`src/rtl/condicionador_entradas_if.sv`:
```
// Raw board inputs and conditioned A/B levels, pulses and Busy shared between
// the input conditioner and the control unit.
interface condicionador_entradas_if;
    logic RawA;
    logic RawB;
    logic A;
    logic B;
    logic APulse;
    logic BPulse;
    logic Busy;

    modport master (
        output RawA, RawB,
        input  A, B, APulse, BPulse, Busy
    );

    modport slave (
        input  RawA, RawB,
        output A, B, APulse, BPulse, Busy
    );
endinterface

```
`src/rtl/condicionador_entradas.sv`:
```
// Two independent input channels: 2-FF synchronizer, debounce FSM, registered level and rise pulse.
// Optional macro COND_ACTIVE_LOW_EN inverts the raw inputs (buttons that pull low when pressed).
module condicionador_entradas #(
    parameter int DEBOUNCE_CYCLES = 16,
    parameter int CNT_W           = 8
) (
    input  logic                     Clock,
    input  logic                     Reset,
    condicionador_entradas_if.slave  bus
);

    typedef enum logic [1:0] {
        STABLE_LO = 2'd0,
        CHK_HI    = 2'd1,
        STABLE_HI = 2'd2,
        CHK_LO    = 2'd3
    } state_t;

    localparam logic [CNT_W-1:0] CNT_LAST = CNT_W'(DEBOUNCE_CYCLES - 1);

    logic [1:0] raw;
    logic [1:0] raw_eff;
    logic [1:0] level;
    logic [1:0] pulse;
    logic [1:0] busy;

    assign raw = {bus.RawB, bus.RawA};

`ifdef COND_ACTIVE_LOW_EN
    assign raw_eff = ~raw;
`else
    assign raw_eff = raw;
`endif

    genvar ch;
    for (ch = 0; ch < 2; ch++) begin : g_ch
        logic             sync_p0;
        logic             sync_p1;
        state_t           state;
        state_t           state_nxt;
        logic [CNT_W-1:0] cnt;
        logic [CNT_W-1:0] cnt_nxt;
        logic             level_q;
        logic             level_nxt;
        logic             pulse_q;
        logic             pulse_nxt;

        // Stage p0/p1: synchronizer; FSM, counter, level and pulse registers
        always_ff @(posedge Clock) begin
            if (Reset) begin
                sync_p0 <= 1'b0;
                sync_p1 <= 1'b0;
                state   <= STABLE_LO;
                cnt     <= '0;
                level_q <= 1'b0;
                pulse_q <= 1'b0;
            end else begin
                sync_p0 <= raw_eff[ch];
                sync_p1 <= sync_p0;
                state   <= state_nxt;
                cnt     <= cnt_nxt;
                level_q <= level_nxt;
                pulse_q <= pulse_nxt;
            end
        end

        // Counter restarts at zero on every state change
        always_comb begin
            state_nxt = state;
            cnt_nxt   = cnt;
            level_nxt = level_q;
            pulse_nxt = 1'b0;
            case (state)
                STABLE_LO: begin
                    if (sync_p1) begin
                        state_nxt = CHK_HI;
                        cnt_nxt   = '0;
                    end
                end
                CHK_HI: begin
                    if (!sync_p1) begin
                        state_nxt = STABLE_LO;
                        cnt_nxt   = '0;
                    end else if (cnt == CNT_LAST) begin
                        state_nxt = STABLE_HI;
                        cnt_nxt   = '0;
                        level_nxt = 1'b1;
                        pulse_nxt = 1'b1;
                    end else begin
                        cnt_nxt = cnt + 1'b1;
                    end
                end
                STABLE_HI: begin
                    if (!sync_p1) begin
                        state_nxt = CHK_LO;
                        cnt_nxt   = '0;
                    end
                end
                CHK_LO: begin
                    if (sync_p1) begin
                        state_nxt = STABLE_HI;
                        cnt_nxt   = '0;
                    end else if (cnt == CNT_LAST) begin
                        state_nxt = STABLE_LO;
                        cnt_nxt   = '0;
                        level_nxt = 1'b0;
                    end else begin
                        cnt_nxt = cnt + 1'b1;
                    end
                end
                default: begin
                    state_nxt = STABLE_LO;
                    cnt_nxt   = '0;
                end
            endcase
        end

        assign level[ch] = level_q;
        assign pulse[ch] = pulse_q;
        assign busy[ch]  = (state == CHK_HI) || (state == CHK_LO);
    end

    assign bus.A      = level[0];
    assign bus.B      = level[1];
    assign bus.APulse = pulse[0];
    assign bus.BPulse = pulse[1];
    assign bus.Busy   = |busy;

endmodule

```
`src/flat_wrapper.sv`:
```
// flat-port wrapper written by rule: the top's interface ports become plain ports
module condicionador_entradas_flat 
#(
    parameter int DEBOUNCE_CYCLES = 16,
    parameter int CNT_W           = 8
)
  (Clock, Reset, bus_RawA, bus_RawB, bus_A, bus_B, bus_APulse, bus_BPulse, bus_Busy);
  condicionador_entradas_if bus_i ();
  input  logic Clock;
  input  logic Reset;
  input wire logic [$bits(bus_i.RawA)-1:0] bus_RawA;
  input wire logic [$bits(bus_i.RawB)-1:0] bus_RawB;
  output wire logic [$bits(bus_i.A)-1:0] bus_A;
  output wire logic [$bits(bus_i.B)-1:0] bus_B;
  output wire logic [$bits(bus_i.APulse)-1:0] bus_APulse;
  output wire logic [$bits(bus_i.BPulse)-1:0] bus_BPulse;
  output wire logic [$bits(bus_i.Busy)-1:0] bus_Busy;
  assign bus_i.RawA = bus_RawA;
  assign bus_i.RawB = bus_RawB;
  assign bus_A = bus_i.A;
  assign bus_B = bus_i.B;
  assign bus_APulse = bus_i.APulse;
  assign bus_BPulse = bus_i.BPulse;
  assign bus_Busy = bus_i.Busy;
  condicionador_entradas #(.DEBOUNCE_CYCLES(DEBOUNCE_CYCLES), .CNT_W(CNT_W)) u_core (.Clock(Clock), .Reset(Reset), .bus(bus_i));
endmodule
```
`config.mk`:
```
export PLATFORM = asap7
export DESIGN_NAME = condicionador_entradas_flat
export DESIGN_NICKNAME = d
export VERILOG_FILES = /design/src/rtl/condicionador_entradas_if.sv /design/src/rtl/condicionador_entradas.sv /design/src/flat_wrapper.sv
export SDC_FILE = /design/constraint.sdc
export NUM_CORES = 1
export LEC_CHECK = 0
export BUFFER_PORTS_ARGS = -buffer_cell BUFx2_ASAP7_75t_R
export CAP_MARGIN = 10
export CELL_PAD_IN_SITES_DETAIL_PLACEMENT = 1
export CELL_PAD_IN_SITES_GLOBAL_PLACEMENT = 2
export CORE_MARGIN = 0.75
export CORE_UTILIZATION = 37
export CORNER = WC
export CTS_BUF_LIST = BUFx8_ASAP7_75t_R
export DETAILED_ROUTE_END_ITERATION = 10
export HOLD_SLACK_MARGIN = 6.0
export PLACE_DENSITY_LB_ADDON = 0.1
export SLEW_MARGIN = 20
export SYNTH_ARGS = -nofsm -noshare
export SYNTH_HDL_FRONTEND = slang
export SYNTH_SLANG_ARGS = --single-unit
```
`constraint.sdc`:
```
# times in ps, capacitances in fF
create_clock -name Clock -period 377 [get_ports Clock]
set_input_delay 37.7 -clock Clock [delete_from_list [all_inputs] [get_ports Clock]]
set_output_delay 37.7 -clock Clock [all_outputs]
set_load 10 [all_outputs]
```
### Yosys cells after proc, flatten, opt, wreduce, memory -nomap -nowiden

Cells that the tools add are included.

| storage, ports and cells | value |
|---|---|
| bits in registers | 28 |
| output and inout bits | 5 |
| input bits | 4 |
| word-level logic and storage cells | 95 |

| operators by class | value |
|---|---|
| bitwise operators | 4 |
| multiplexer cells | 38 |
| eq/ne operators | 24 |
| add/subtract/negate cells | 2 |
| reductions and logical operators | 15 |

Operator list:

| cell | number |
|---|---|
| $mux 8 | 10 |
| $pmux 8 s4 | 2 |
| $mux 2 | 12 |
| $add 8x1->8 const B | 2 |
| $eq 8x4->1 const B | 2 |
| $ne 2x1->1 const B | 8 |
| $pmux 2 s4 | 2 |
| $mux 1 | 10 |
| $reduce_and 5->1 | 2 |
| $eq 2x2->1 const B | 4 |
| $ne 2x2->1 const B | 4 |
| $reduce_and 4->1 | 2 |
| $ne 3x1->1 const B | 2 |
| $ne 3x3->1 const B | 2 |
| $reduce_or 3->1 | 2 |
| $eq 2x1->1 const B | 2 |
| $logic_not 2->1 | 2 |
| $not 1->1 | 4 |
| $pmux 1 s2 | 2 |
| $reduce_and 2->1 | 2 |
| $reduce_bool 2->1 | 2 |
| $logic_or 1x1->1 | 2 |
| $reduce_or 2->1 | 1 |

### Logic depth before layout (Yosys ltp)

Gate-level depths: netlist of run 1.

| logic depth | value |
|---|---|
| depth after elaboration | 4 |
| gate-level depth with buffers | 6 |
| mapped depth without buffers | 4 |

### Worst setup path before layout of run 1

No wires, ideal clock.

| timing | value |
|---|---|
| path kind | register to register |
| from | register u_core.g_ch[0].cnt[0] |
| to | register u_core.g_ch[0].cnt[6] |
| required time | 369.1 ps |
| slack | -3.7 ps |
| library setup time | 7.9 ps |
| data arrival time | 372.8 ps |
| stages on the path, launching flop included | 6 |
| clock period less this slack | 380.7 ps |
| buffers on the path | 1 |
| path through | DFFHQNx1 OR4x1 OR3x2 OA211x2 OA211x2 BUFx6f |

| on the way | value |
|---|---|
| word-level cells in the longest chain between the ends | 4 |
| elaborated cells on any way between the ends | 6 |
| classes of those cells | add/sub: 1; eq/ne: 1; mux: 4 |

RTL lines:

| item | line | source |
|---|---|---|
| start, declared | condicionador_entradas.sv:41 | `logic [CNT_W-1:0] cnt;` |
| start signal, assigned | condicionador_entradas.sv:61 | `cnt <= cnt_nxt;` |
| $add 8x1->8 / $eq 8x4->1 (equally long branches) | - |  |
| $mux 8 (*) | condicionador_entradas.sv:84, condicionador_entradas.sv:103 |  |
| $mux 8, on equally long branches | condicionador_entradas.sv:100, condicionador_entradas.sv:81 |  |
| $pmux 8 s4 (*) | condicionador_entradas.sv:73 | `case (state)` |

Mark *: on every way between the ends. The rest lies on a longest branch, timed or not.
A chain may end at the register's enable or synchronous reset.

### Worst setup path after layout of run 1

| timing | value |
|---|---|
| from | register u_core.g_ch[0].cnt[3] |
| to | register u_core.g_ch[0].cnt[6] |

Same word-level chain as after synthesis.

==> results.py, run 1 <==
metrics = {
    "status": {
        "outcome": "complete, no violations",
    },
    "cells_and_area": {
        "num_antenna_cells": 0,
        "final_area_um2": 24.68,
        "stdcell_count": 250,
        "utilization_pct": 42.88,
        "areaGrowthSynthToFinish_pct": 14.86,
        "drive_gt1_share_pct": 34.54,
        "nets": 199,
    },
    "clock_network": {
        "clock_sinks": 28,
        "cts_buffer_depth": 2,
        "cts_buffers": 3,
        "cts-resized-gates": 0,
        "cts_setup_buffers": 0,
        "h-tree-depth": 1,
        "cts_tree": "built",
        "clk-insertion-delay-late_ps": 66,
        "clk_pin_slew_ps": 29,
        "cts_root_buffer": "BUFx8",
    },
    "die": {
        "start_util_pct": 37.34,
        "die_w_um": 9.121,
        "io_pins": 9,
        "dieArea_um2": 83.19,
        "fp.coreArea_um2": 57.56,
        "die_h_um": 9.121,
        "std_cell_rows": 28,
    },
    "setup_path": {
        "crit_type": "flip-flop to flip-flop",
        "rrSetupSlack_ps": 20,
        "arrival_ps": 421,
        "worst_setup_path_end_kind": "flip-flop",
        "worst-endpoint-required_ps": 441,
        "crit_start": "u_core.g_ch[0].cnt[3]$_SDFFE_PP0P_",
        "critical_path_peak_fanout": 6,
        "r2r_cells": 4,
        "cp-endpoint": "u_core.g_ch[0].cnt[6]$_SDFFE_PP0P_",
        "timing.rr.start": "u_core.g_ch[0].cnt[3]$_SDFFE_PP0P_",
        "crit_path_start_kind": "flip-flop",
        "rr_endpoint": "u_core.g_ch[0].cnt[6]$_SDFFE_PP0P_",
    },
    "yosys": {
        "synthTopCellsByArea": "DFFHQNx1 (38%), NOR2x1 (5.7%), AND3x1 (5.3%)",
        "synth_most_common_cell": "DFFHQNx1",
        "yosysTopAreaCellShare_pct": 37.99,
        "synthSimpleGateAreaFrac_pct": 32.84,
        "avgSynthCellArea_um2": 0.1221,
        "ys_warn_count": 1,
        "syn_inst": 176,
        "synthesis.area_um2": 21.49,
        "synth_nets": 180,
        "async_flop_share_pct": 0,
        "synth_comb_area_leader": "simple AND/OR/NAND/NOR gates",
        "synth_top_cells_by_count": "DFFHQNx1 (28), INVx1 (23), NOR2x1 (14), AND3x1 (13), BUFx2 (11)",
        "ys.flop_type": "DFFHQNx1",
        "yosysSeqAreaShare_pct": 37.99,
        "yosys.area_share.adder_pct": 0,
        "yosysTopAreaCell": "DFFHQNx1",
        "synth_compound_area_share_pct": 17.84,
        "synth_cell_type_count": 29,
        "synth-xor-area-share_pct": 2.239,
        "ys_ff_latch": 28,
    },
    "sta": {
        "finalHoldViolCount": 0,
        "rsz0062_at_grt": "no",
        "maxSlewViolCount": 0,
        "slew_headroom_pct": 57.79,
        "fmax_ghz": 2.803,
        "min_period_over_period_pct": 94.62,
        "setup_tns_ps": 0,
        "worstMarginPinSlew_ps": 135.1,
        "layout_min_cycle_time_ps": 356.7,
        "fin_skew_ps": 3.258,
        "setup_violations": 0,
    },
    "drt": {
        "viasPerCell": 6.424,
        "drc": 0,
        "routedWlPerCell_um": 1.656,
        "wl_m2_um": 184,
        "final_antenna_net_count": 0,
        "num_vias": 1606,
        "wl_m4_um": 25,
        "dr_wl_m3_um": 199,
        "routed_wl_um": 414,
        "first_pass_iters": 2,
        "routed.top_layer": "M5",
        "drt-initial-drc-count": 33,
    },
    "placement": {
        "placed_cell_area_um2": 23.94,
        "post-place-cells": 244,
        "hpwl_um": 304.9,
        "place.gp.congestion": 0.5204,
        "port_buffers": 8,
    },
    "job": {
        "cap_violations": 0,
    },
    "pwr": {
        "power.leakage_nw": 319.2,
        "power_per_cell_area_mw_per_mm2": 4897,
        "vdd_drop_max_mv": 1.771,
    },
    "global_route": {
        "grt_pass1_vias": 1540,
        "grt_max_degree": 17,
        "gr-usage-all-layers_pct": 6.112,
        "gr-total-overflow": 0,
        "grt_pass1_wl_um": 680,
    },
    "min_path": {
        "hp-class": "input port to flip-flop",
        "hold_start": "bus_RawA",
    },
}
[through the flow]
stage	total power, W	setup WS, ps	hold WS, ps
6_report	0.0001209	20.30	25.05
5_1_grt	0.0001241	10.35	25.52
4_1_cts	0.0001220	21.52	24.29
3_5_place_dp	0.00007936	21.33	73.01
3_3_place_gp	0.00007933	26.64	73.30
2_1_floorplan	0.00007760	-3.685	47.33
[worst max-delay path, cell delays in order, from the launching register on]
cell and delay (ps):
DFFHQNx1 96, OR4x1 80, OR3x2 68, OA211x2 62, OA211x2 49
[power breakdown]
part / internal (W) / total (W) / switching, W
combinational: 0.00000242 / 0.00000659 / 0.00000393
sequential: 0.0000697 / 0.0000705 / 0.000000735
clock: 0.0000222 / 0.0000438 / 0.0000216
total: 0.0000943 / 0.000121 / 0.0000263
[state kept, by name (all words and copies together) (netlist names)]
| name | cells |
|---|---|
| u_core.g_ch.sync_p1 | 2 |
| u_core.bus.B | 1 |
| u_core.bus.APulse | 1 |
| u_core.bus.A | 1 |
| u_core.g_ch.state | 4 |
| u_core.bus.BPulse | 1 |
| u_core.g_ch.sync_p0 | 2 |
| u_core.g_ch.cnt | 16 |
[per-layer routing]
metal  track usage [%]  up-vias
M7                   0        -
M6                   0        0
M5               1.508        0
M4               1.151        5
M3               11.87       72
M2               15.00      891
M1                   -      638
[cell type report]
class                           count  area (um^2)
Inverter                           23        1.006
Clock buffer                        3       0.5249
Clock inverter                      1      0.07290
Tap cell                           56        1.633
Sequential cell                    28        8.165
Timing Repair Buffer               26        1.910
Multi-Input combinational cell    113        11.37
Fill cell                         383        32.88
[cell families after synthesis]
logic type,Yosys count
xor+xnor,3
compound gates,34
simple gates,76
flops,28
buf+inv,35
[placed cells by master, fill, tap and decap left out, types with 2 or more instances in the layout]
cell / synthesis / layout
INVx1: 23 / 23
OR5x2: 2 / 2
OAI21x1: 4 / 4
NAND2x1: 10 / 10
OR4x1: 5 / 5
AOI21x1: 2 / 2
AND3x1: 13 / 13
OR5x1: 3 / 3
BUFx8: 0 / 3
OR3x1: 7 / 7
AND4x1: 4 / 4
XNOR2x2: 3 / 3
AO21x1: 8 / 8
BUFx2: 11 / 25
NOR2x1: 14 / 14
DFFHQNx1: 28 / 28
AO32x1: 2 / 2
OA211x2: 8 / 8
OA21x2: 6 / 6
AND2x2: 9 / 9
OR2x2: 5 / 5
[how the worst min path moves through the flow]
| stage | endpoint | slack [ps] | depth (start not counted) |
|---|---|---|---|
| global route | u_core.g_ch[1].sync_p0$_SDFF_PP0_ | 26 | 3 |
| CTS | u_core.g_ch[1].sync_p0$_SDFF_PP0_ | 24 | 3 |
| detailed placement | u_core.g_ch[0].sync_p1$_SDFF_PP0_ | 73 | 1 |
| floorplan | u_core.g_ch[0].sync_p0$_SDFF_PP0_ | 47 | 1 |
| global placement | u_core.g_ch[0].sync_p0$_SDFF_PP0_ | 73 | 2 |
| finish | u_core.g_ch[0].sync_p0$_SDFF_PP0_ | 25 | 3 |
[timing repair]
action | in CTS | in global routing
setup endpoints to repair | 0 | 0
hold buffers | 2 | 0
endpoints found under the hold margin | 2 | 0
No activity file was read; power rests on OpenSTA's default activity.
==> inputs of run 2 (changes only) <==
Settings changed: CELL_PAD_IN_SITES_GLOBAL_PLACEMENT 2 to 1, CORE_UTILIZATION 37 to 44.
==> run 2 against run 1 <==
  * Via count decreased by 0.50%
  * Clock skew down 1.9 ps
  * Combinational power grew 3%
  * Non-clock buffer count did not move
  * Hold slack worse by 18 ps
  * Total power fell by 1.4%
  * Register-to-register slack worse by 3 ps
  * Sequential cell count is the same
  * Clock power decreased by 4%
  * Largest power group unchanged
  * Die area fell by 13%
==> results.py, run 2 (same netlist as run 1, synthesis figures left out) <==
metrics = {
    "global_route": {
        "gr-total-overflow": 0,
        "grt_max_degree": 15,
        "grt_pass1_vias": 1513,
        "gr-usage-all-layers_pct": 7.554,
        "grt_pass1_wl_um": 682,
    },
    "sta": {
        "fmax_ghz": 2.769,
        "finalHoldViolCount": 0,
        "rsz0062_at_grt": "no",
        "layout_min_cycle_time_ps": 361.2,
        "worstMarginPinSlew_ps": 105.4,
        "setup_violations": 0,
        "setup_tns_ps": 0,
        "slew_headroom_pct": 67.06,
        "fin_skew_ps": 1.333,
        "min_period_over_period_pct": 95.80,
        "layout_setup_ws_ps": 15.84,
        "maxSlewViolCount": 0,
    },
    "cells_and_area": {
        "largest_reg_flops": 16,
        "drive_gt1_share_pct": 34.72,
        "final_cell_mix": "DFFHQNx1 (27), BUFx2 (25), INVx1 (23), NOR2x1 (14), AND3x1 (13)",
        "regMostFlops": "u_core.g_ch.cnt",
        "top_regs": "u_core.g_ch.cnt: 16 flops, u_core.g_ch.state: 4 flops",
        "fillCellCount": 340,
        "num_antenna_cells": 0,
        "utilization_pct": 52.00,
        "final_area_um2": 24.45,
        "areaGrowthSynthToFinish_pct": 13.77,
        "final_common_cell": "DFFHQNx1",
        "nets": 199,
    },
    "pwr": {
        "power_per_cell_area_mw_per_mm2": 4873,
        "power_frac_comb_pct": 5.7,
        "power_frac_seq_pct": 59.1,
        "intPower_w": 0.00009350,
        "p_switching_w": 0.00002533,
        "power.leakage_nw": 318.9,
        "p_sw_share_pct": 21.26,
        "vdd_drop_max_mv": 1.969,
        "power.share.clock_pct": 35.2,
    },
    "clock_network": {
        "clk_pin_slew_ps": 28,
        "cts_root_buffer": "BUFx8",
        "cts_buffers": 3,
        "clk-insertion-delay-late_ps": 66,
        "h-tree-depth": 1,
        "cts_tree": "built",
        "cts_buffer_depth": 2,
        "clock_sinks": 28,
    },
    "drt": {
        "final_antenna_net_count": 0,
        "drc": 0,
        "first_pass_iters": 4,
        "routed_wl_um": 414,
        "viasPerCell": 6.576,
        "routedWlPerCell_um": 1.704,
        "drt-initial-drc-count": 58,
        "num_vias": 1598,
    },
    "setup_path": {
        "worst-endpoint-required_ps": 339,
        "cp_slowest_cell": "DFFHQNx2",
        "cpPeakStageDelay_ps": 119,
        "crit_type": "flip-flop to output port",
        "critical_path_peak_fanout": 7,
        "arrival_ps": 323,
        "worst_setup_path_end_kind": "output port",
        "worstPathCellList": "BUFx2 > NAND2x1 > BUFx3",
        "crit_path_start_kind": "flip-flop",
    },
    "die": {
        "die_w_um": 8.488,
        "io_pins": 9,
        "dieArea_um2": 72.05,
        "std_cell_rows": 25,
        "start_util_pct": 45.71,
        "die_h_um": 8.488,
        "fp.coreArea_um2": 47.02,
    },
    "placement": {
        "hpwl_um": 308.7,
        "place_ws_ps": 22.23,
        "placed_cell_area_um2": 23.75,
        "port_buffers": 8,
        "place.gp.congestion": 0.5357,
    },
    "min_path": {
        "hp-class": "input port to flip-flop",
    },
    "job": {
        "cap_violations": 0,
    },
    "status": {
        "outcome": "complete, no violations",
    },
}
[run 2: cell count changes in the layout (fill, tap and decap cells not counted), sizes merged]
cell  delta
INV      -1
[run 2: power groups by stage]
stage	logic (W)	registers, W	clock network (W)
3_3_place_gp	0.00000638	0.0000729	0
6_report	0.00000677	0.0000704	0.0000420
2_1_floorplan	0.00000495	0.0000726	0
5_1_grt	0.00000713	0.0000704	0.0000441
4_1_cts	0.00000675	0.0000704	0.0000422
3_5_place_dp	0.00000645	0.0000729	0
[run 2: what timing repair did]
action,CTS,global route
endpoints found under the hold margin,2,0
gates resized for setup,0,2
setup buffers,0,0
hold buffers,2,0
setup endpoints to repair,0,1
[run 2: final timing paths]
kind	cells past startpoint	slack [ps]	start	to
max	3	16	u_core.g_ch[0].state[0]$_SDFFE_PP0P_	bus_Busy
min	2	7	Reset	u_core.g_ch[1].sync_p1$_SDFF_PP0_
max reg2reg	4	17	u_core.g_ch[0].cnt[3]$_SDFFE_PP0P_	u_core.g_ch[0].cnt[6]$_SDFFE_PP0P_
min reg2reg	1	74	u_core.g_ch[1].sync_p0$_SDFF_PP0_	u_core.g_ch[1].sync_p1$_SDFF_PP0_
[run 2: worst max-delay path, delay by kind of cell (launching register included)]
kind                   cells  cell delay [ps]
buffers and inverters      2              112
and+or+nand+nor            1               25
DFF                        1              119
[run 2: per-stage QoR]
step	hold WS (ps)	power [W]	cells
5_1_grt	9.101	0.0001216	243
6_report	6.934	0.0001192	243
3_5_place_dp	73.35	0.00007935	238
3_3_place_gp	72.87	0.00007928	238
4_1_cts	7.587	0.0001194	243
2_1_floorplan	47.33	0.00007760	176
[run 2: final cells by class]
class | instances | area, um^2 | area share [%]
inverter | 23 | 1.006 | 4.114
sequential | 28 | 8.179 | 33.45
multi-input combinational | 113 | 11.37 | 46.51
tap | 50 | 1.458 | 5.963
timing repair buffer | 26 | 1.910 | 7.812
clock buffer | 3 | 0.5249 | 2.147
[run 2: metal layers]
| layer | wire, um | vias to the layer above | part of all wire (%) | track usage, % |
|---|---|---|---|---|
| M3 | 200 | 72 | 48 | 14.81 |
| M2 | 180 | 883 | 43 | 18.49 |
| M1 | - | 637 | - | - |
| M6 | 0 | 0 | 0 | 0 |
| M4 | 29 | 6 | 7.0 | 1.790 |
| M7 | 0 | - | 0 | 0 |
| M5 | 3 | 0 | 0.72 | 1.378 |
==> inputs of run 3 (changes only) <==
Settings changed: CELL_PAD_IN_SITES_DETAIL_PLACEMENT 1 to not set, CELL_PAD_IN_SITES_GLOBAL_PLACEMENT 1 to not set, CORE_UTILIZATION 44 to 55, PLACE_DENSITY set to 0.78, PLACE_DENSITY_LB_ADDON 0.1 to not set.
==> run 3 against run 2 <==
  * Core utilization up 14 points
  * Global-route usage about the same
  * Sequential share of layout area up 0.22 points
  * Register-to-register slack about the same
  * Sequential cell count unchanged
  * Wire length down 18%
  * Total power up 0.71%
  * Critical path depth up 1
  * Sequential power about the same
  * Cell area down 0.84%
  * Clock skew up 2.1 ps
  * Cell count down 2.5%
  * Largest cell class unchanged
  * Largest power group unchanged
==> results.py, run 3 (same netlist as run 1, synthesis figures left out) <==
metrics = {
    "status": {
        "outcome": "complete, no violations",
    },
    "cells_and_area": {
        "drive_gt1_share_pct": 34.20,
        "utilization_pct": 65.73,
        "nets": 198,
        "top_regs": "u_core.g_ch.cnt: 16 flops, u_core.g_ch.state: 4 flops",
        "final_common_cell": "DFFHQNx1",
        "num_antenna_cells": 0,
        "fillCellCount": 189,
        "largest_reg_flops": 16,
        "areaGrowthSynthToFinish_pct": 12.82,
        "final_cell_mix": "DFFHQNx1 (28), BUFx2 (25), INVx1 (23), NOR2x1 (14), AND3x1 (13)",
        "final_area_um2": 24.25,
        "regMostFlops": "u_core.g_ch.cnt",
    },
    "setup_path": {
        "worst_setup_path_end_kind": "flip-flop",
        "timing.rr.start": "u_core.g_ch[0].cnt[3]$_SDFFE_PP0P_",
        "critical_path_peak_fanout": 6,
        "crit_start": "u_core.g_ch[0].cnt[3]$_SDFFE_PP0P_",
        "arrival_ps": 420,
        "worst-endpoint-required_ps": 438,
        "crit_path_start_kind": "flip-flop",
        "crit_top_cell": "OA211x2",
        "cp_slowest_cell": "DFFHQNx1",
        "cpPeakStageDelay_ps": 94,
        "crit_family": "simple AND/OR/NAND/NOR gates",
        "worstPathCellList": "OR4x1 > OR3x2 > OA211x2 > OA211x2",
        "crit_type": "flip-flop to flip-flop",
        "cp.buffers_inverters": 0,
        "rrSetupSlack_ps": 18,
    },
    "die": {
        "std_cell_rows": 22,
        "die_h_um": 7.750,
        "fp.coreArea_um2": 36.89,
        "dieArea_um2": 60.06,
        "io_pins": 9,
        "start_util_pct": 58.26,
        "die_w_um": 7.750,
    },
    "global_route": {
        "gr-usage-all-layers_pct": 7.569,
        "grt_pass1_wl_um": 575,
        "grt_max_degree": 17,
        "grt_pass1_vias": 1392,
        "gr-total-overflow": 0,
    },
    "min_path": {
        "hold_start": "Reset",
        "hp-class": "input port to flip-flop",
    },
    "placement": {
        "place.gp.congestion": 0.4848,
        "place_ws_ps": 19.49,
        "port_buffers": 8,
        "hpwl_um": 256.6,
        "placed_cell_area_um2": 23.28,
    },
    "clock_network": {
        "cts_tree": "built",
        "cts_buffers": 3,
        "clock_sinks": 28,
        "h-tree-depth": 1,
        "cts_buffer_depth": 2,
        "clk_pin_slew_ps": 28,
        "clk-insertion-delay-late_ps": 66,
        "cts_root_buffer": "BUFx8",
    },
    "drt": {
        "first_pass_iters": 2,
        "viasPerCell": 6.350,
        "final_antenna_net_count": 0,
        "routedWlPerCell_um": 1.426,
        "routed_wl_um": 338,
        "drc": 0,
        "wl_m2_um": 138,
        "num_vias": 1505,
        "wl_m4_um": 25,
        "drt-initial-drc-count": 38,
        "dr_wl_m3_um": 168,
    },
    "sta": {
        "setup_violations": 0,
        "layout_setup_ws_ps": 18.18,
        "rsz0062_at_grt": "no",
        "min_period_over_period_pct": 95.18,
        "setup_tns_ps": 0,
        "layout_min_cycle_time_ps": 358.8,
        "maxSlewViolCount": 0,
        "worstMarginPinSlew_ps": 118.0,
        "hold_slack_ps": 22.35,
        "fmax_ghz": 2.787,
        "finalHoldViolCount": 0,
        "slew_headroom_pct": 63.11,
        "fin_skew_ps": 3.415,
    },
    "job": {
        "cap_violations": 0,
    },
    "pwr": {
        "power.leakage_nw": 316.9,
        "vdd_drop_max_mv": 2.290,
        "power_per_cell_area_mw_per_mm2": 4949,
    },
}
run 3: worst paths after layout:
check | end | depth (start not counted)
hold / removal | u_core.g_ch[1].cnt[3]$_SDFFE_PP0P_ | 3
hold reg to reg | u_core.g_ch[1].sync_p1$_SDFF_PP0_ | 1
setup reg to reg | u_core.g_ch[0].cnt[6]$_SDFFE_PP0P_ | 4
setup / recovery | u_core.g_ch[0].cnt[6]$_SDFFE_PP0P_ | 4
run 3: worst min-delay path, stage by stage:
cell and delay (ps):
BUFx2 19, BUFx2 36, AOI21x1 17
run 3: final cells by class:
class	count	area, um^2	share of cell area (%)
multi-input cells	113	11.37	46.90
flip-flops and latches	28	8.165	33.67
inverters	23	1.006	4.149
clock inverters	1	0.07290	0.3007
clock buffers	3	0.5249	2.165
repair buffers	25	1.823	7.517
well taps	44	1.283	5.292
run 3: repair_timing:
action | 4_1_cts | 5_1_grt
hold buffers | 3 | 0
endpoints found under the setup margin | 0 | 1
endpoints found under the hold margin | 3 | 0
setup buffers | 0 | 2
gates resized for setup | 0 | 0
run 3: stage by stage:
step           total power (W)  std cells
2_1_floorplan       0.00007760        176
3_3_place_gp        0.00007876        228
3_5_place_dp        0.00007883        228
4_1_cts              0.0001201        235
5_1_grt              0.0001231        237
6_report             0.0001200        237
run 3: power by group:
group / switching [W] / leakage [nW] / internal, W
Clock: 0.0000210 / 11.0 / 0.0000222
Combinational: 0.00000388 / 235 / 0.00000240
Sequential: 0.000000584 / 71.4 / 0.0000697
run 3: layer usage:
layer	up-vias	share of wire, %	GRT usage (%)
M1	636	-	-
M2	782	41	17.17
M3	75	50	15.47
M4	10	7.4	2.420
M5	2	1.5	1.504
M6	0	0	0
M7	-	0	0
